--- src/rtl/calc_seq.sv ---
// Operation sequencer for the 16-bit calculator: debounces the execute button,
// captures opcode and operand, drives the external ALU and updates the accumulator.
module calc_seq #(
  parameter int DEB_CYCLES = 500000,
  parameter int ALU_LAT    = 1
) (
  input  logic        clk,
  input  logic        btnu,
  input  logic        btnl,
  input  logic        btnc,
  input  logic        btnr,
  input  logic        btnd,
  input  logic [15:0] sw,
  input  logic [31:0] alu_result,
  output logic [3:0]  alu_op,
  output logic [31:0] op_a,
  output logic [31:0] op_b,
  output logic [15:0] led,
  output logic        busy,
  output logic        done
);

  localparam int DW = $clog2(DEB_CYCLES + 1);
  localparam int LW = $clog2(ALU_LAT + 1);
  localparam logic [DW-1:0] DEB_MAX  = DW'(DEB_CYCLES);
  localparam logic [DW-1:0] DEB_PRE  = DW'(DEB_CYCLES - 1);
  localparam logic [LW-1:0] LAT_LAST = LW'(ALU_LAT - 1);

  typedef enum logic [2:0] {
    S_IDLE,
    S_CAPTURE,
    S_EXEC,
    S_WRITE,
    S_WAIT_REL
  } state_t;

  // Bundle layout: {btnd, btnl, btnc, btnr, sw[15:0]}
  logic [19:0] sync1_q;
  logic [19:0] sync2_q;

  logic          btnd_s;
  logic          btnl_s;
  logic          btnc_s;
  logic          btnr_s;
  logic [15:0]   sw_s;

  logic [DW-1:0] deb_cnt_q;
  logic          press_q;
  logic          deb_level;

  state_t        state_q;
  logic [LW-1:0] lat_q;
  logic [15:0]   acc_q;
  logic [15:0]   swq_q;
  logic [3:0]    alu_op_q;
  logic          done_q;

  logic          unused_alu_hi;

  function automatic logic [3:0] enc_op(input logic l, input logic c, input logic r);
    logic [3:0] op;
    case ({l, c, r})
      3'b000:  op = 4'b0000;
      3'b001:  op = 4'b0001;
      3'b010:  op = 4'b0010;
      3'b011:  op = 4'b0110;
      3'b100:  op = 4'b0100;
      3'b101:  op = 4'b1001;
      3'b110:  op = 4'b1010;
      default: op = 4'b0101;
    endcase
    return op;
  endfunction

  always_ff @(posedge clk) begin
    if (btnu) begin
      sync1_q <= '0;
      sync2_q <= '0;
    end else begin
      sync1_q <= {btnd, btnl, btnc, btnr, sw};
      sync2_q <= sync1_q;
    end
  end

  assign btnd_s = sync2_q[19];
  assign btnl_s = sync2_q[18];
  assign btnc_s = sync2_q[17];
  assign btnr_s = sync2_q[16];
  assign sw_s   = sync2_q[15:0];

  // press fires once, on the edge the saturating count first reaches DEB_CYCLES
  always_ff @(posedge clk) begin
    if (btnu) begin
      deb_cnt_q <= '0;
      press_q   <= 1'b0;
    end else if (!btnd_s) begin
      deb_cnt_q <= '0;
      press_q   <= 1'b0;
    end else if (deb_cnt_q != DEB_MAX) begin
      deb_cnt_q <= deb_cnt_q + DW'(1);
      press_q   <= (deb_cnt_q == DEB_PRE);
    end else begin
      press_q   <= 1'b0;
    end
  end

  assign deb_level = (deb_cnt_q == DEB_MAX);

  always_ff @(posedge clk) begin
    if (btnu) begin
      state_q  <= S_IDLE;
      lat_q    <= '0;
      acc_q    <= '0;
      swq_q    <= '0;
      alu_op_q <= '0;
      done_q   <= 1'b0;
    end else begin
      done_q <= 1'b0;
      case (state_q)
        S_IDLE: begin
          if (press_q) state_q <= S_CAPTURE;
        end
        S_CAPTURE: begin
          alu_op_q <= enc_op(btnl_s, btnc_s, btnr_s);
          swq_q    <= sw_s;
          lat_q    <= '0;
          state_q  <= S_EXEC;
        end
        S_EXEC: begin
          if (lat_q == LAT_LAST) begin
            state_q <= S_WRITE;
            done_q  <= 1'b1;
          end else begin
            lat_q <= lat_q + LW'(1);
          end
        end
        S_WRITE: begin
          acc_q   <= alu_result[15:0];
          state_q <= S_WAIT_REL;
        end
        S_WAIT_REL: begin
          if (!deb_level) state_q <= S_IDLE;
        end
        default: state_q <= S_IDLE;
      endcase
    end
  end

  assign unused_alu_hi = ^alu_result[31:16];

  assign alu_op = alu_op_q;
  assign op_a   = {{16{acc_q[15]}}, acc_q};
  assign op_b   = {{16{swq_q[15]}}, swq_q};
  assign led    = acc_q;
  assign busy   = (state_q != S_IDLE);
  assign done   = done_q;

endmodule
--- config.mk ---
export PLATFORM = asap7
export DESIGN_NAME = calc_seq
export DESIGN_NICKNAME = d
export VERILOG_FILES = /design/src/rtl/calc_seq.sv
export SDC_FILE = /design/constraint.sdc
export NUM_CORES = 1
export LEC_CHECK = 0
export BUFFER_PORTS_ARGS = -buffer_cell BUFx2_ASAP7_75t_R
export CAP_MARGIN = 20
export CELL_PAD_IN_SITES_DETAIL_PLACEMENT = 1
export CELL_PAD_IN_SITES_GLOBAL_PLACEMENT = 1
export CORE_UTILIZATION = 43
export CORNER = TC
export DETAILED_ROUTE_END_ITERATION = 12
export PLACE_DENSITY_LB_ADDON = 0.2
export SYNTH_ARGS = -nofsm -noshare
export SYNTH_HDL_FRONTEND = slang
export SYNTH_SLANG_ARGS = --single-unit
--- constraint.sdc ---
# times in ps, capacitances in fF
create_clock -name clk -period 390 [get_ports clk]
set_input_delay 39 -clock clk [delete_from_list [all_inputs] [get_ports clk]]
set_output_delay 39 -clock clk [all_outputs]
set_load 1 [all_outputs]
--- asap7_excerpts/config.mk ---
# Some lines of asap7/config.mk
# The design's config.mk overrides what is set with ?=.
export DONT_USE_CELLS          = *x1p*_ASAP7* *xp*_ASAP7*
export DONT_USE_CELLS          += SDF* ICG*
export IO_PLACER_H             ?= M4
export IO_PLACER_V             ?= M5
export MIN_ROUTING_LAYER       ?= M2
export MIN_CLK_ROUTING_LAYER   ?= M4
export MAX_ROUTING_LAYER       ?= M7
--- asap7_excerpts/tech.lef ---
# Some lines of asap7/lef/asap7_tech_1x_201209.lef
LAYER M2
  TYPE ROUTING ;
  DIRECTION HORIZONTAL ;
  WIDTH 0.018 ;
  PITCH 0.045 0.036 ;
END M2
LAYER M3
  TYPE ROUTING ;
  DIRECTION VERTICAL ;
  PITCH 0.036 ;
  WIDTH 0.018 ;
END M3
LAYER M4
  TYPE ROUTING ;
  DIRECTION HORIZONTAL ;
  PITCH 0.048 ;
  WIDTH 0.024 ;
END M4
LAYER M5
  TYPE ROUTING ;
  DIRECTION VERTICAL ;
  PITCH 0.048 ;
  WIDTH 0.024 ;
END M5
LAYER M6
  TYPE ROUTING ;
  DIRECTION HORIZONTAL ;
  PITCH 0.064 ;
  WIDTH 0.032 ;
END M6
LAYER M7
  TYPE ROUTING ;
  DIRECTION VERTICAL ;
  PITCH 0.064 ;
  WIDTH 0.032 ;
  TYPE ROUTING ;
  DIRECTION VERTICAL ;
END M7
# Some lines of asap7/lef/asap7sc7p5t_28_R_1x_220121a.lef
SITE asap7sc7p5t
  CLASS CORE ;
  SIZE 0.054 BY 0.270 ;
END asap7sc7p5t
--- asap7_excerpts/setRC.tcl ---
# Some lines of asap7/setRC.tcl
# Resistance in kohm and capacitance in fF, per um of wire. Final timing uses extracted values instead.
set_layer_rc -layer M2 -resistance 4.62311E-02 -capacitance 1.84542E-01
set_layer_rc -layer M3 -resistance 3.63251E-02 -capacitance 1.53955E-01
set_layer_rc -layer M4 -resistance 2.03083E-02 -capacitance 1.89434E-01
set_layer_rc -layer M5 -resistance 1.93005E-02 -capacitance 1.71593E-01
set_layer_rc -layer M6 -resistance 1.18619E-02 -capacitance 1.76146E-01
set_layer_rc -layer M7 -resistance 1.25311E-02 -capacitance 1.47030E-01
set_wire_rc -signal -resistance 3.23151E-02 -capacitance 1.73323E-01
set_wire_rc -clock -resistance 5.13971E-02 -capacitance 1.44549E-01
--- asap7_excerpts/cells.lib ---
/* An excerpt, not the whole library; the values are those that the flow read. Cells: for some kinds
   of gate, the type with the most instances after synthesis of the first run. Some cells of the
   worst setup path after layout of the first run are included. Delay tables are given for some arcs
   of that path, cut to the rows and columns near its slews and loads. Of an arc's conditions, only
   those that set its delay on the path are kept. All files have the units and conditions of the
   first. Other cells, attributes and tables are omitted. */
/* asap7/lib/NLDM/asap7sc7p5t_INVBUF_RVT_TT_nldm_220122.lib.gz */
library (asap7sc7p5t_INVBUF_RVT_TT_nldm_211120) {
  delay_model : table_lookup;
  capacitive_load_unit (1,ff);
  leakage_power_unit : "1pW";
  time_unit : "1ps";
  voltage_unit : "1V";
  nom_temperature : 25;
  nom_voltage : 0.7;
  operating_conditions (PVT_0P7V_25C) {
    process : 1;
    temperature : 25;
    voltage : 0.7;
  }
  cell (BUFx2_ASAP7_75t_R) {
    area : 0.0729;
    leakage_power () {
      value : 136.426;
    }
    pin (Y) {
      direction : output;
      function : "A";
    }
    pin (A) {
      direction : input;
      capacitance : 0.534279;
      rise_capacitance : 0.534279;
      fall_capacitance : 0.53423;
    }
  }
  cell (INVx1_ASAP7_75t_R) {
    area : 0.04374;
    leakage_power () {
      value : 51.1588;
    }
    pin (Y) {
      direction : output;
      function : "!A";
    }
    pin (A) {
      direction : input;
      capacitance : 0.619928;
      rise_capacitance : 0.619928;
      fall_capacitance : 0.619647;
    }
  }
}
/* asap7/lib/NLDM/asap7sc7p5t_SEQ_RVT_TT_nldm_220123.lib */
library (asap7sc7p5t_SEQ_RVT_TT_nldm_220123) {
  lu_table_template (delay_template_7x7) {
    variable_1 : input_net_transition;
    variable_2 : total_output_net_capacitance;
  }
  cell (DFFHQNx1_ASAP7_75t_R) {
    area : 0.2916;
    leakage_power () {
      value : 229.737;
    }
    pin (QN) {
      direction : output;
      function : "IQN";
      timing () {
        related_pin : "CLK";
        timing_sense : non_unate;
        timing_type : rising_edge;
        cell_fall (delay_template_7x7) {
          index_1 ("20, 40");
          index_2 ("1.44, 2.88, 5.76, 11.52");
          values ( \
            "55.6394, 63.9543, 76.3841, 97.0178", \
            "61.2689, 69.5821, 82.014, 102.663" \
          );
        }
      }
    }
    pin (CLK) {
      direction : input;
      capacitance : 0.474736;
      rise_capacitance : 0.474467;
      fall_capacitance : 0.474736;
    }
    pin (D) {
      direction : input;
      capacitance : 0.558822;
      rise_capacitance : 0.558822;
      fall_capacitance : 0.555706;
    }
    ff (IQN,IQNN) {
      clocked_on : "CLK";
      next_state : "!D";
    }
  }
}
/* asap7/lib/NLDM/asap7sc7p5t_SIMPLE_RVT_TT_nldm_211120.lib.gz */
library (asap7sc7p5t_SIMPLE_RVT_TT_nldm_211120) {
  lu_table_template (delay_template_7x7_x1) {
    variable_1 : input_net_transition;
    variable_2 : total_output_net_capacitance;
  }
  cell (AND2x2_ASAP7_75t_R) {
    area : 0.08748;
    pin (Y) {
      direction : output;
      function : "(A * B)";
      timing () {
        related_pin : "B";
        timing_sense : positive_unate;
        timing_type : combinational;
        cell_rise (delay_template_7x7_x1) {
          index_1 ("5, 10");
          index_2 ("1.44, 2.88, 5.76");
          values ( \
            "19.3874, 22.9997, 29.2926", \
            "21.042, 24.6474, 30.9179" \
          );
        }
      }
    }
    pin (A) {
      direction : input;
      capacitance : 0.483326;
      rise_capacitance : 0.483326;
      fall_capacitance : 0.470103;
    }
    pin (B) {
      direction : input;
      capacitance : 0.526322;
      rise_capacitance : 0.526025;
      fall_capacitance : 0.526322;
    }
  }
  cell (OR5x1_ASAP7_75t_R) {
    area : 0.11664;
    pin (Y) {
      direction : output;
      function : "(A) + (B) + (C) + (D) + (E)";
      timing () {
        related_pin : "E";
        timing_sense : positive_unate;
        timing_type : combinational;
        cell_fall (delay_template_7x7_x1) {
          index_1 ("40, 80");
          index_2 ("5.76, 11.52, 23.04");
          values ( \
            "75.3126, 95.836, 134.026", \
            "80.4544, 101.062, 139.182" \
          );
        }
      }
    }
    pin (A) {
      direction : input;
      capacitance : 0.516661;
      rise_capacitance : 0.516661;
      fall_capacitance : 0.515297;
    }
    pin (B) {
      direction : input;
      capacitance : 0.469667;
      rise_capacitance : 0.458156;
      fall_capacitance : 0.469667;
    }
    pin (C) {
      direction : input;
      capacitance : 0.468006;
      rise_capacitance : 0.456165;
      fall_capacitance : 0.468006;
    }
    pin (D) {
      direction : input;
      capacitance : 0.468636;
      rise_capacitance : 0.457041;
      fall_capacitance : 0.468636;
    }
    pin (E) {
      direction : input;
      capacitance : 0.505944;
      rise_capacitance : 0.493509;
      fall_capacitance : 0.505944;
    }
  }
  cell (XOR2x2_ASAP7_75t_R) {
    area : 0.16038;
    pin (Y) {
      direction : output;
      function : "(A * !B) + (!A * B)";
      timing () {
        related_pin : "B";
        timing_sense : negative_unate;
        timing_type : combinational;
        when : "A";
        cell_rise (delay_template_7x7_x1) {
          index_1 ("40, 80, 160");
          index_2 ("1.44, 2.88, 5.76");
          values ( \
            "43.6157, 47.4716, 53.9766", \
            "52.0016, 55.7896, 62.2897", \
            "63.9462, 67.7605, 74.2719" \
          );
        }
      }
    }
    pin (A) {
      direction : input;
      capacitance : 0.920837;
      rise_capacitance : 0.839147;
      fall_capacitance : 0.920837;
    }
    pin (B) {
      direction : input;
      capacitance : 0.972031;
      rise_capacitance : 0.972031;
      fall_capacitance : 0.964337;
    }
  }
}
Cells and area after synthesis of the first run, for the excerpt's cell types
{ "synth_cells_by_type": {"columns": ["cell", "count", "total_area_um2"], "rows": [
  ["DFFHQNx1", 100, 29.160],
  ["BUFx2", 66, 4.811],
  ["INVx1", 50, 2.187],
  ["AND2x2", 26, 2.274],
  ["XOR2x2", 4, 0.642],
  ["OR5x1", 2, 0.233],
  ["types not in the excerpt (20)", 160, 16.300],
  ["all cells", 408, 55.608]
]} }

Slew, load and delay along the final worst setup path of the first run
With extracted wires. A load is pins plus wire; the timer also models wire resistance, so a delay can differ from the table's value at that load.
{ "layout_path_start": {"kind": "register to register", "launch_clock_arrival_ps": 65.3} }
{ "layout_arcs": {"columns": ["cell", "pins", "edges", "wire_delay_in_ps", "input_transition_ps", "fanout", "output_load_fF", "arc_delay_ps", "out_arrival_ps"], "rows": [
  ["DFFHQNx1", "CLK->QN", "rise->fall", 0.0, 26.9, 6, 4.75, 73.9, 139.1],
  ["OR5x1", "E->Y", "fall->fall", 0.2, 49.3, 8, 6.35, 78.0, 217.3],
  ["OR4x2", "B->Y", "fall->fall", 1.3, 57.0, 14, 12.42, 79.8, 298.4],
  ["XOR2x2", "B->Y", "fall->rise", 1.6, 57.6, 1, 0.60, 45.1, 345.0],
  ["AND2x2", "B->Y", "rise->rise", 0.0, 9.9, 1, 0.60, 18.9, 364.0]
]} }
{ "layout_capture": {"t_arrival_ps": 364.0, "required_ps": 444.0, "path_slack_ps": 80.0} }

==> flow_metrics.env, run 1 <==
export IMPL_status="finished, final reports clean"
export IMPL_netlist_area_um2=55.61
export IMPL_leakage_nw=66.00
export IMPL_yosysSeqAreaShare_pct=52.44
export IMPL_maxCapViolCount=0
export IMPL_drive_above_1_share_pct=52.64
export IMPL_grt_pass1_vias=3469
export IMPL_fmax_mhz=3225
export IMPL_vias_per_cell=5.867
export IMPL_via_count=3479
export IMPL_cts_sinks=100
export IMPL_pwr_share_comb_pct=4.3
export IMPL_clk_pin_slew_ps=29
export IMPL_netlist_instances=408
export IMPL_grtUsageTotal_pct=6.800
export IMPL_postSynthAreaPerCell_um2=0.1363
export IMPL_cts_tree="built"
export IMPL_grt_max_degree=37
export IMPL_drv_slew=0
export IMPL_insertion_delay_ps=67
export IMPL_total_power_mw=0.5301
export IMPL_rsz0062_at_grt="no"
export IMPL_cts_setup_buffers=0
export IMPL_pwr_density_cell_mw_per_mm2=7986
export IMPL_dpl_cell_count=548
export IMPL_layout_commonest_cell="BUFx2"
export IMPL_yosysTopAreaCellShare_pct=52.44
export IMPL_yosysTopAreaCell="DFFHQNx1"
export IMPL_worstPathRequired_ps=444
export IMPL_p_sw_share_pct=20.74
export IMPL_port_buffers=123
export IMPL_crit_family="simple AND/OR/NAND/NOR gates"
export IMPL_ff2ff_path_depth=4
export IMPL_fin_skew_ps=4.876
export IMPL_die_h_um=13.37
export IMPL_setup_tns_ps=0
export IMPL_min_delay_path_depth=3
export IMPL_post_route_period_util_pct=79.50
export IMPL_p_int_mw=0.4201
export IMPL_r2r_slack_ps=80
export IMPL_cts_buffers=9
export IMPL_instances_no_fill=593
export IMPL_initial_utilization_pct=44.30
export IMPL_period_needed_ps=310.0
export IMPL_p_seq_share_pct=58.1
export IMPL_ant_nets=0
export IMPL_grt_pass1_wl_um=1561
export IMPL_hold_viol=0
export IMPL_cp_arrival_ps=364
export IMPL_fp_row_count=41
export IMPL_final_nets=560
export IMPL_dieArea_um2=178.8
export IMPL_vdd_drop_max_mv=3.096
export IMPL_hpwl_um=692
export IMPL_max_slew_margin_pct=55.77
export IMPL_critPathBufInv=0
export IMPL_path_class="register to register"
export IMPL_wl_um=997
export IMPL_yosys_register_bits=100
export IMPL_first_pass_iters=3
export IMPL_crit_fanout=14
export IMPL_synth_fp_nets=462
export IMPL_core_um2=125.5
export IMPL_setup_violations=0
export IMPL_diodes=0
export IMPL_pwr_share_clk_pct=37.6
export IMPL_cp_depth=4
export IMPL_die_w_um=13.37
export IMPL_htreeDepth=3
export IMPL_place_gp_congestion=0.5491
export IMPL_synth_distinct_cells=26
export IMPL_whs_ps=4.509
export IMPL_hold_path_class="input port to register"
export IMPL_end_kind="register"
export IMPL_cts_path_max_buffers=2
export IMPL_io_pin_count=140
export IMPL_cpPeakStageDelay_ps=80
export IMPL_crit_slowest_cell="OR4x2"
export IMPL_layout_common_cells="BUFx2 (153), DFFHQNx1 (100), INVx1 (50)"
export IMPL_drc=0
export IMPL_drt_iter0_markers=113
export IMPL_synthToLayoutAreaGrowth_pct=19.38
export IMPL_worstPathCellList="OR5x1, OR4x2, XOR2x2, AND2x2"
export IMPL_synth_area_leaders="DFFHQNx1 (52%), BUFx2 (8.7%), OA211x2 (8.4%), AND2x2 (4.1%), INVx1 (3.9%)"
export IMPL_clock_root_buffer="BUFx4"
export IMPL_fillerInstances=884
export IMPL_yosysWarningCount=1
export IMPL_overflow=0
export IMPL_drt_wirelength_per_cell_um=1.681
export IMPL_critical_path_startpoint_type="register"
export IMPL_switchingPower_mw=0.1100
export IMPL_worst_pin_slew_ps=141.5
[final timing paths]
path	end	startpoint
setup reg to reg	deb_cnt_q[12]$_SDFFE_PP0P_	deb_cnt_q[0]$_SDFFE_PP0P_
setup / recovery	deb_cnt_q[12]$_SDFFE_PP0P_	deb_cnt_q[0]$_SDFFE_PP0P_
hold reg to reg	sync2_q[3]$_SDFF_PP0_	sync1_q[3]$_SDFF_PP0_
hold / removal	sync1_q[7]$_SDFF_PP0_	sw[7]
[kinds of logic after synthesis]
group | count (synthesis) | synth area share, %
AO/OA/AOI/OAI | 56 | 11.72
flip-flops | 100 | 52.44
XOR/XNOR | 7 | 2.019
buffers and inverters | 118 | 13.11
AND/OR/NAND/NOR | 127 | 20.71
[metal layers]
metal / up-vias / track usage [%] / wire length (µm)
M1: 1454 / - / -
M2: 1786 / 14.36 / 401
M3: 176 / 12.29 / 440
M4: 63 / 3.054 / 91
M5: 0 / 4.145 / 63
M6: 0 / 0 / 0
M7: - / 0 / 0
[Yosys cell counts]
library cell and n:
OA21x2 1, OA211x2 40, AND3x1 13, NAND2x1 21, BUFx2 66, OR4x2 2, AND4x1 2, DFFHQNx1 100
XOR2x2 4, XNOR2x2 3, AOI21x1 2, NOR2x1 22, OR3x1 11, NOR3x1 1, AND3x2 1, OR5x1 2
OR4x1 1, AND2x2 26, INVx1 50, OAI21x1 10, AOI211x1 1, BUFx6f 2, AND5x1 3, OR2x2 21
AO21x1 2, NAND3x1 1
[repair_timing]
action,4_1_cts,5_1_grt
hold buffers,20,9
gates resized for setup,0,0
hold endpoints to repair,20,9
[worst min-delay path: cells and delay by family]
family	cells	cell delay, ps
buffers and inverters	2	31
AND/OR/NAND/NOR	1	17
[flip-flops by register name, indices dropped and copies added (netlist names)]
name / cells
alu_op: 4
deb_cnt_q: 19
done: 1
led: 16
press_q: 1
state_q: 3
swq_q: 16
sync1_q: 20
sync2_q: 20
[power groups by stage]
stage	clock network [mW]	logic, mW	registers [mW]
global placement	0	0.0176	0.321
CTS	0.203	0.0212	0.308
detailed placement	0	0.0178	0.321
global route	0.213	0.0239	0.308
floorplan	0	0.0111	0.321
finish	0.199	0.0226	0.308
[area by class of cell]
| type | instances | area, µm² | share of cell area [%] |
|---|---|---|---|
| Sequential cell | 100 | 29.16 | 43.93 |
| Multi-Input combinational cell | 190 | 19.16 | 28.86 |
| Timing Repair Buffer | 155 | 11.34 | 17.09 |
| Tap cell | 82 | 2.391 | 3.602 |
| Inverter | 50 | 2.187 | 3.295 |
| Clock buffer | 15 | 2.070 | 3.119 |
| Clock inverter | 1 | 0.07290 | 0.1098 |
[per-stage QoR]
stage / utilization (%) / area [µm²] / setup WS, ps
final: 52.88 / 66.38 / 79.96
after global routing: 52.88 / 66.38 / 71.99
after CTS: 52.36 / 65.73 / 78.78
after detailed placement: 49.49 / 62.13 / 78.95
after global placement: 49.49 / 62.13 / 82.56
after floorplan: - / 55.61 / 107.6
Power figures use the tool's default switching activity.
==> run 2: changes to the inputs <==
--- a/config.mk
+++ b/config.mk
@@ -9,7 +9,7 @@
 export CAP_MARGIN = 20
 export CELL_PAD_IN_SITES_DETAIL_PLACEMENT = 1
 export CELL_PAD_IN_SITES_GLOBAL_PLACEMENT = 1
-export CORE_UTILIZATION = 43
+export CORE_UTILIZATION = 40
 export CORNER = TC
 export DETAILED_ROUTE_END_ITERATION = 12
 export PLACE_DENSITY_LB_ADDON = 0.2
==> constraint.sdc (replaced) <==
# times in ps, capacitances in fF
create_clock -name clk -period 290 [get_ports clk]
set_input_delay 29 -clock clk [delete_from_list [all_inputs] [get_ports clk]]
set_output_delay 29 -clock clk [all_outputs]
set_load 1 [all_outputs]
==> flow_metrics.env, run 2 (synthesis gave the netlist of run 1 again) <==
export IMPL_end_kind="register"
export IMPL_crit_fanout=9
export IMPL_first_pass_iters=3
export IMPL_leakage_nw=68.49
export IMPL_port_buffers=123
export IMPL_grtUsageTotal_pct=6.650
export IMPL_setup_tns_ps=0
export IMPL_setup_violations=0
export IMPL_path_class="register to register"
export IMPL_synthToLayoutAreaGrowth_pct=22.47
export IMPL_dpl_cell_count=557
export IMPL_hold_path_class="input port to register"
export IMPL_period_needed_ps=269.6
export IMPL_critical_path_startpoint_type="register"
export IMPL_dieArea_um2=190.2
export IMPL_crit_start="deb_cnt_q[1]$_SDFFE_PP0P_"
export IMPL_layout_commonest_cell="BUFx2"
export IMPL_drv_slew=0
export IMPL_fillerInstances=921
export IMPL_drt_iter0_markers=68
export IMPL_hpwl_um=698.8
export IMPL_max_slew_margin_pct=58.57
export IMPL_fp_row_count=43
export IMPL_vias_per_cell=5.840
export IMPL_pwr_density_cell_mw_per_mm2=10730
export IMPL_switchingPower_mw=0.1527
export IMPL_layout_common_cells="BUFx2 (165), DFFHQNx1 (100), INVx1 (50)"
export IMPL_insertion_delay_ps=65
export IMPL_post_route_period_util_pct=92.95
export IMPL_htreeDepth=3
export IMPL_worst_pin_slew_ps=132.6
export IMPL_grt_pass1_wl_um=1637
export IMPL_fmax_mhz=3710
export IMPL_cp_endpoint="deb_cnt_q[18]$_SDFFE_PP0P_"
export IMPL_p_int_mw=0.5782
export IMPL_clk_pin_slew_ps=30
export IMPL_cts_buffers=9
export IMPL_status="finished, final reports clean"
export IMPL_rsz0062_at_grt="no"
export IMPL_clock_root_buffer="BUFx4"
export IMPL_ant_nets=0
export IMPL_core_um2=136.0
export IMPL_vdd_drop_max_mv=4.233
export IMPL_grt_max_degree=37
export IMPL_cts_tree="built"
export IMPL_reg_top3="sync1_q (20), sync2_q (20), deb_cnt_q (19)"
export IMPL_final_nets=577
export IMPL_overflow=0
export IMPL_drt_wirelength_per_cell_um=1.607
export IMPL_drive_above_1_share_pct=54.17
export IMPL_initial_utilization_pct=40.87
export IMPL_p_sw_share_pct=20.89
export IMPL_io_pin_count=140
export IMPL_wl_um=987
export IMPL_reg2reg_from="deb_cnt_q[1]$_SDFFE_PP0P_"
export IMPL_grt_pass1_vias=3518
export IMPL_reg2reg_to="deb_cnt_q[18]$_SDFFE_PP0P_"
export IMPL_maxCapViolCount=0
export IMPL_ctsResizeCount=0
export IMPL_instances_no_fill=614
export IMPL_cts_setup_buffers=0
export IMPL_die_h_um=13.79
export IMPL_diodes=0
export IMPL_place_gp_congestion=0.5338
export IMPL_die_w_um=13.79
export IMPL_p_seq_share_pct=56.7
export IMPL_dp_slack_ps=20.57
export IMPL_cts_path_max_buffers=2
export IMPL_cp_arrival_ps=323
export IMPL_fin_skew_ps=3.822
export IMPL_timing_final_ws_setup_ps=20.43
export IMPL_drc=0
export IMPL_pwr_share_clk_pct=38.8
export IMPL_cts_sinks=100
export IMPL_hold_viol=0
export IMPL_total_power_mw=0.7310
export IMPL_ff2ff_path_depth=5
export IMPL_via_count=3586
export IMPL_worstPathRequired_ps=343
export IMPL_pwr_share_comb_pct=4.6
export IMPL_r2r_slack_ps=20
-- run 2: changes by cell type in the layout (fill, tap and decap cells not counted), sizes merged --
| cell | delta |
|---|---|
| INV | +2 |
| BUF | +15 |
-- run 2: per-stage QoR --
stage / area (µm²) / utilization, % / hold slack [ps]
floorplan: 55.61 / - / 35.05
global placement: 62.80 / 46.16 / 47.99
detailed placement: 62.80 / 46.16 / 48.94
CTS: 68.10 / 50.06 / 8.218
global route: 68.10 / 50.06 / 3.966
finish: 68.10 / 50.06 / 9.785
-- run 2: critical path, stage by stage (launching register included) --
cell and delay, ps:
DFFHQNx1 71, OR5x1 54, OR4x2 60, BUFx6f 29
OAI21x1 14, AND3x2 28
-- run 2: what timing repair did --
item	4_1_cts	5_1_grt
hold buffers	41	0
endpoints found under the hold margin	30	0
setup endpoints to repair	0	0
-- run 2: layout make-up --
cell class | instances | area, µm² | share of cell area (%)
clock buffer | 13 | 2.070 | 3.040
clock inverter | 3 | 0.2479 | 0.3639
inverter | 50 | 2.187 | 3.211
multi-input combinational | 190 | 19.16 | 28.13
sequential | 100 | 29.16 | 42.82
tap | 86 | 2.508 | 3.682
timing repair buffer | 172 | 12.77 | 18.75
-- run 2: worst min path at each step --
stage / startpoint / endpoint / cells past startpoint
floorplan: sw[0] / sync1_q[0]$_SDFF_PP0_ / 1
global placement: press_q$_SDFF_PP0_ / state_q[0]$_SDFFE_PP0P_ / 1
detailed placement: press_q$_SDFF_PP0_ / state_q[0]$_SDFFE_PP0P_ / 1
CTS: sw[6] / sync1_q[6]$_SDFF_PP0_ / 4
global route: sw[8] / sync1_q[8]$_SDFF_PP0_ / 4
finish: btnu / sync2_q[6]$_SDFF_PP0_ / 3
-- run 2: per-layer routing --
metal	wire, µm	global-route usage, %
M7	0	0
M3	443	12.05
M5	52	3.480
M6	0	0
M4	64	2.341
M2	426	14.96
-- run 2: power groups by stage --
stage                     registers [mW]  logic [mW]  clock network [mW]
after global placement             0.432      0.0244                   0
after floorplan                    0.432      0.0149                   0
after detailed placement           0.432      0.0246                   0
final                              0.414      0.0335               0.283
after global routing               0.414      0.0356               0.301
after CTS                          0.414      0.0337               0.289
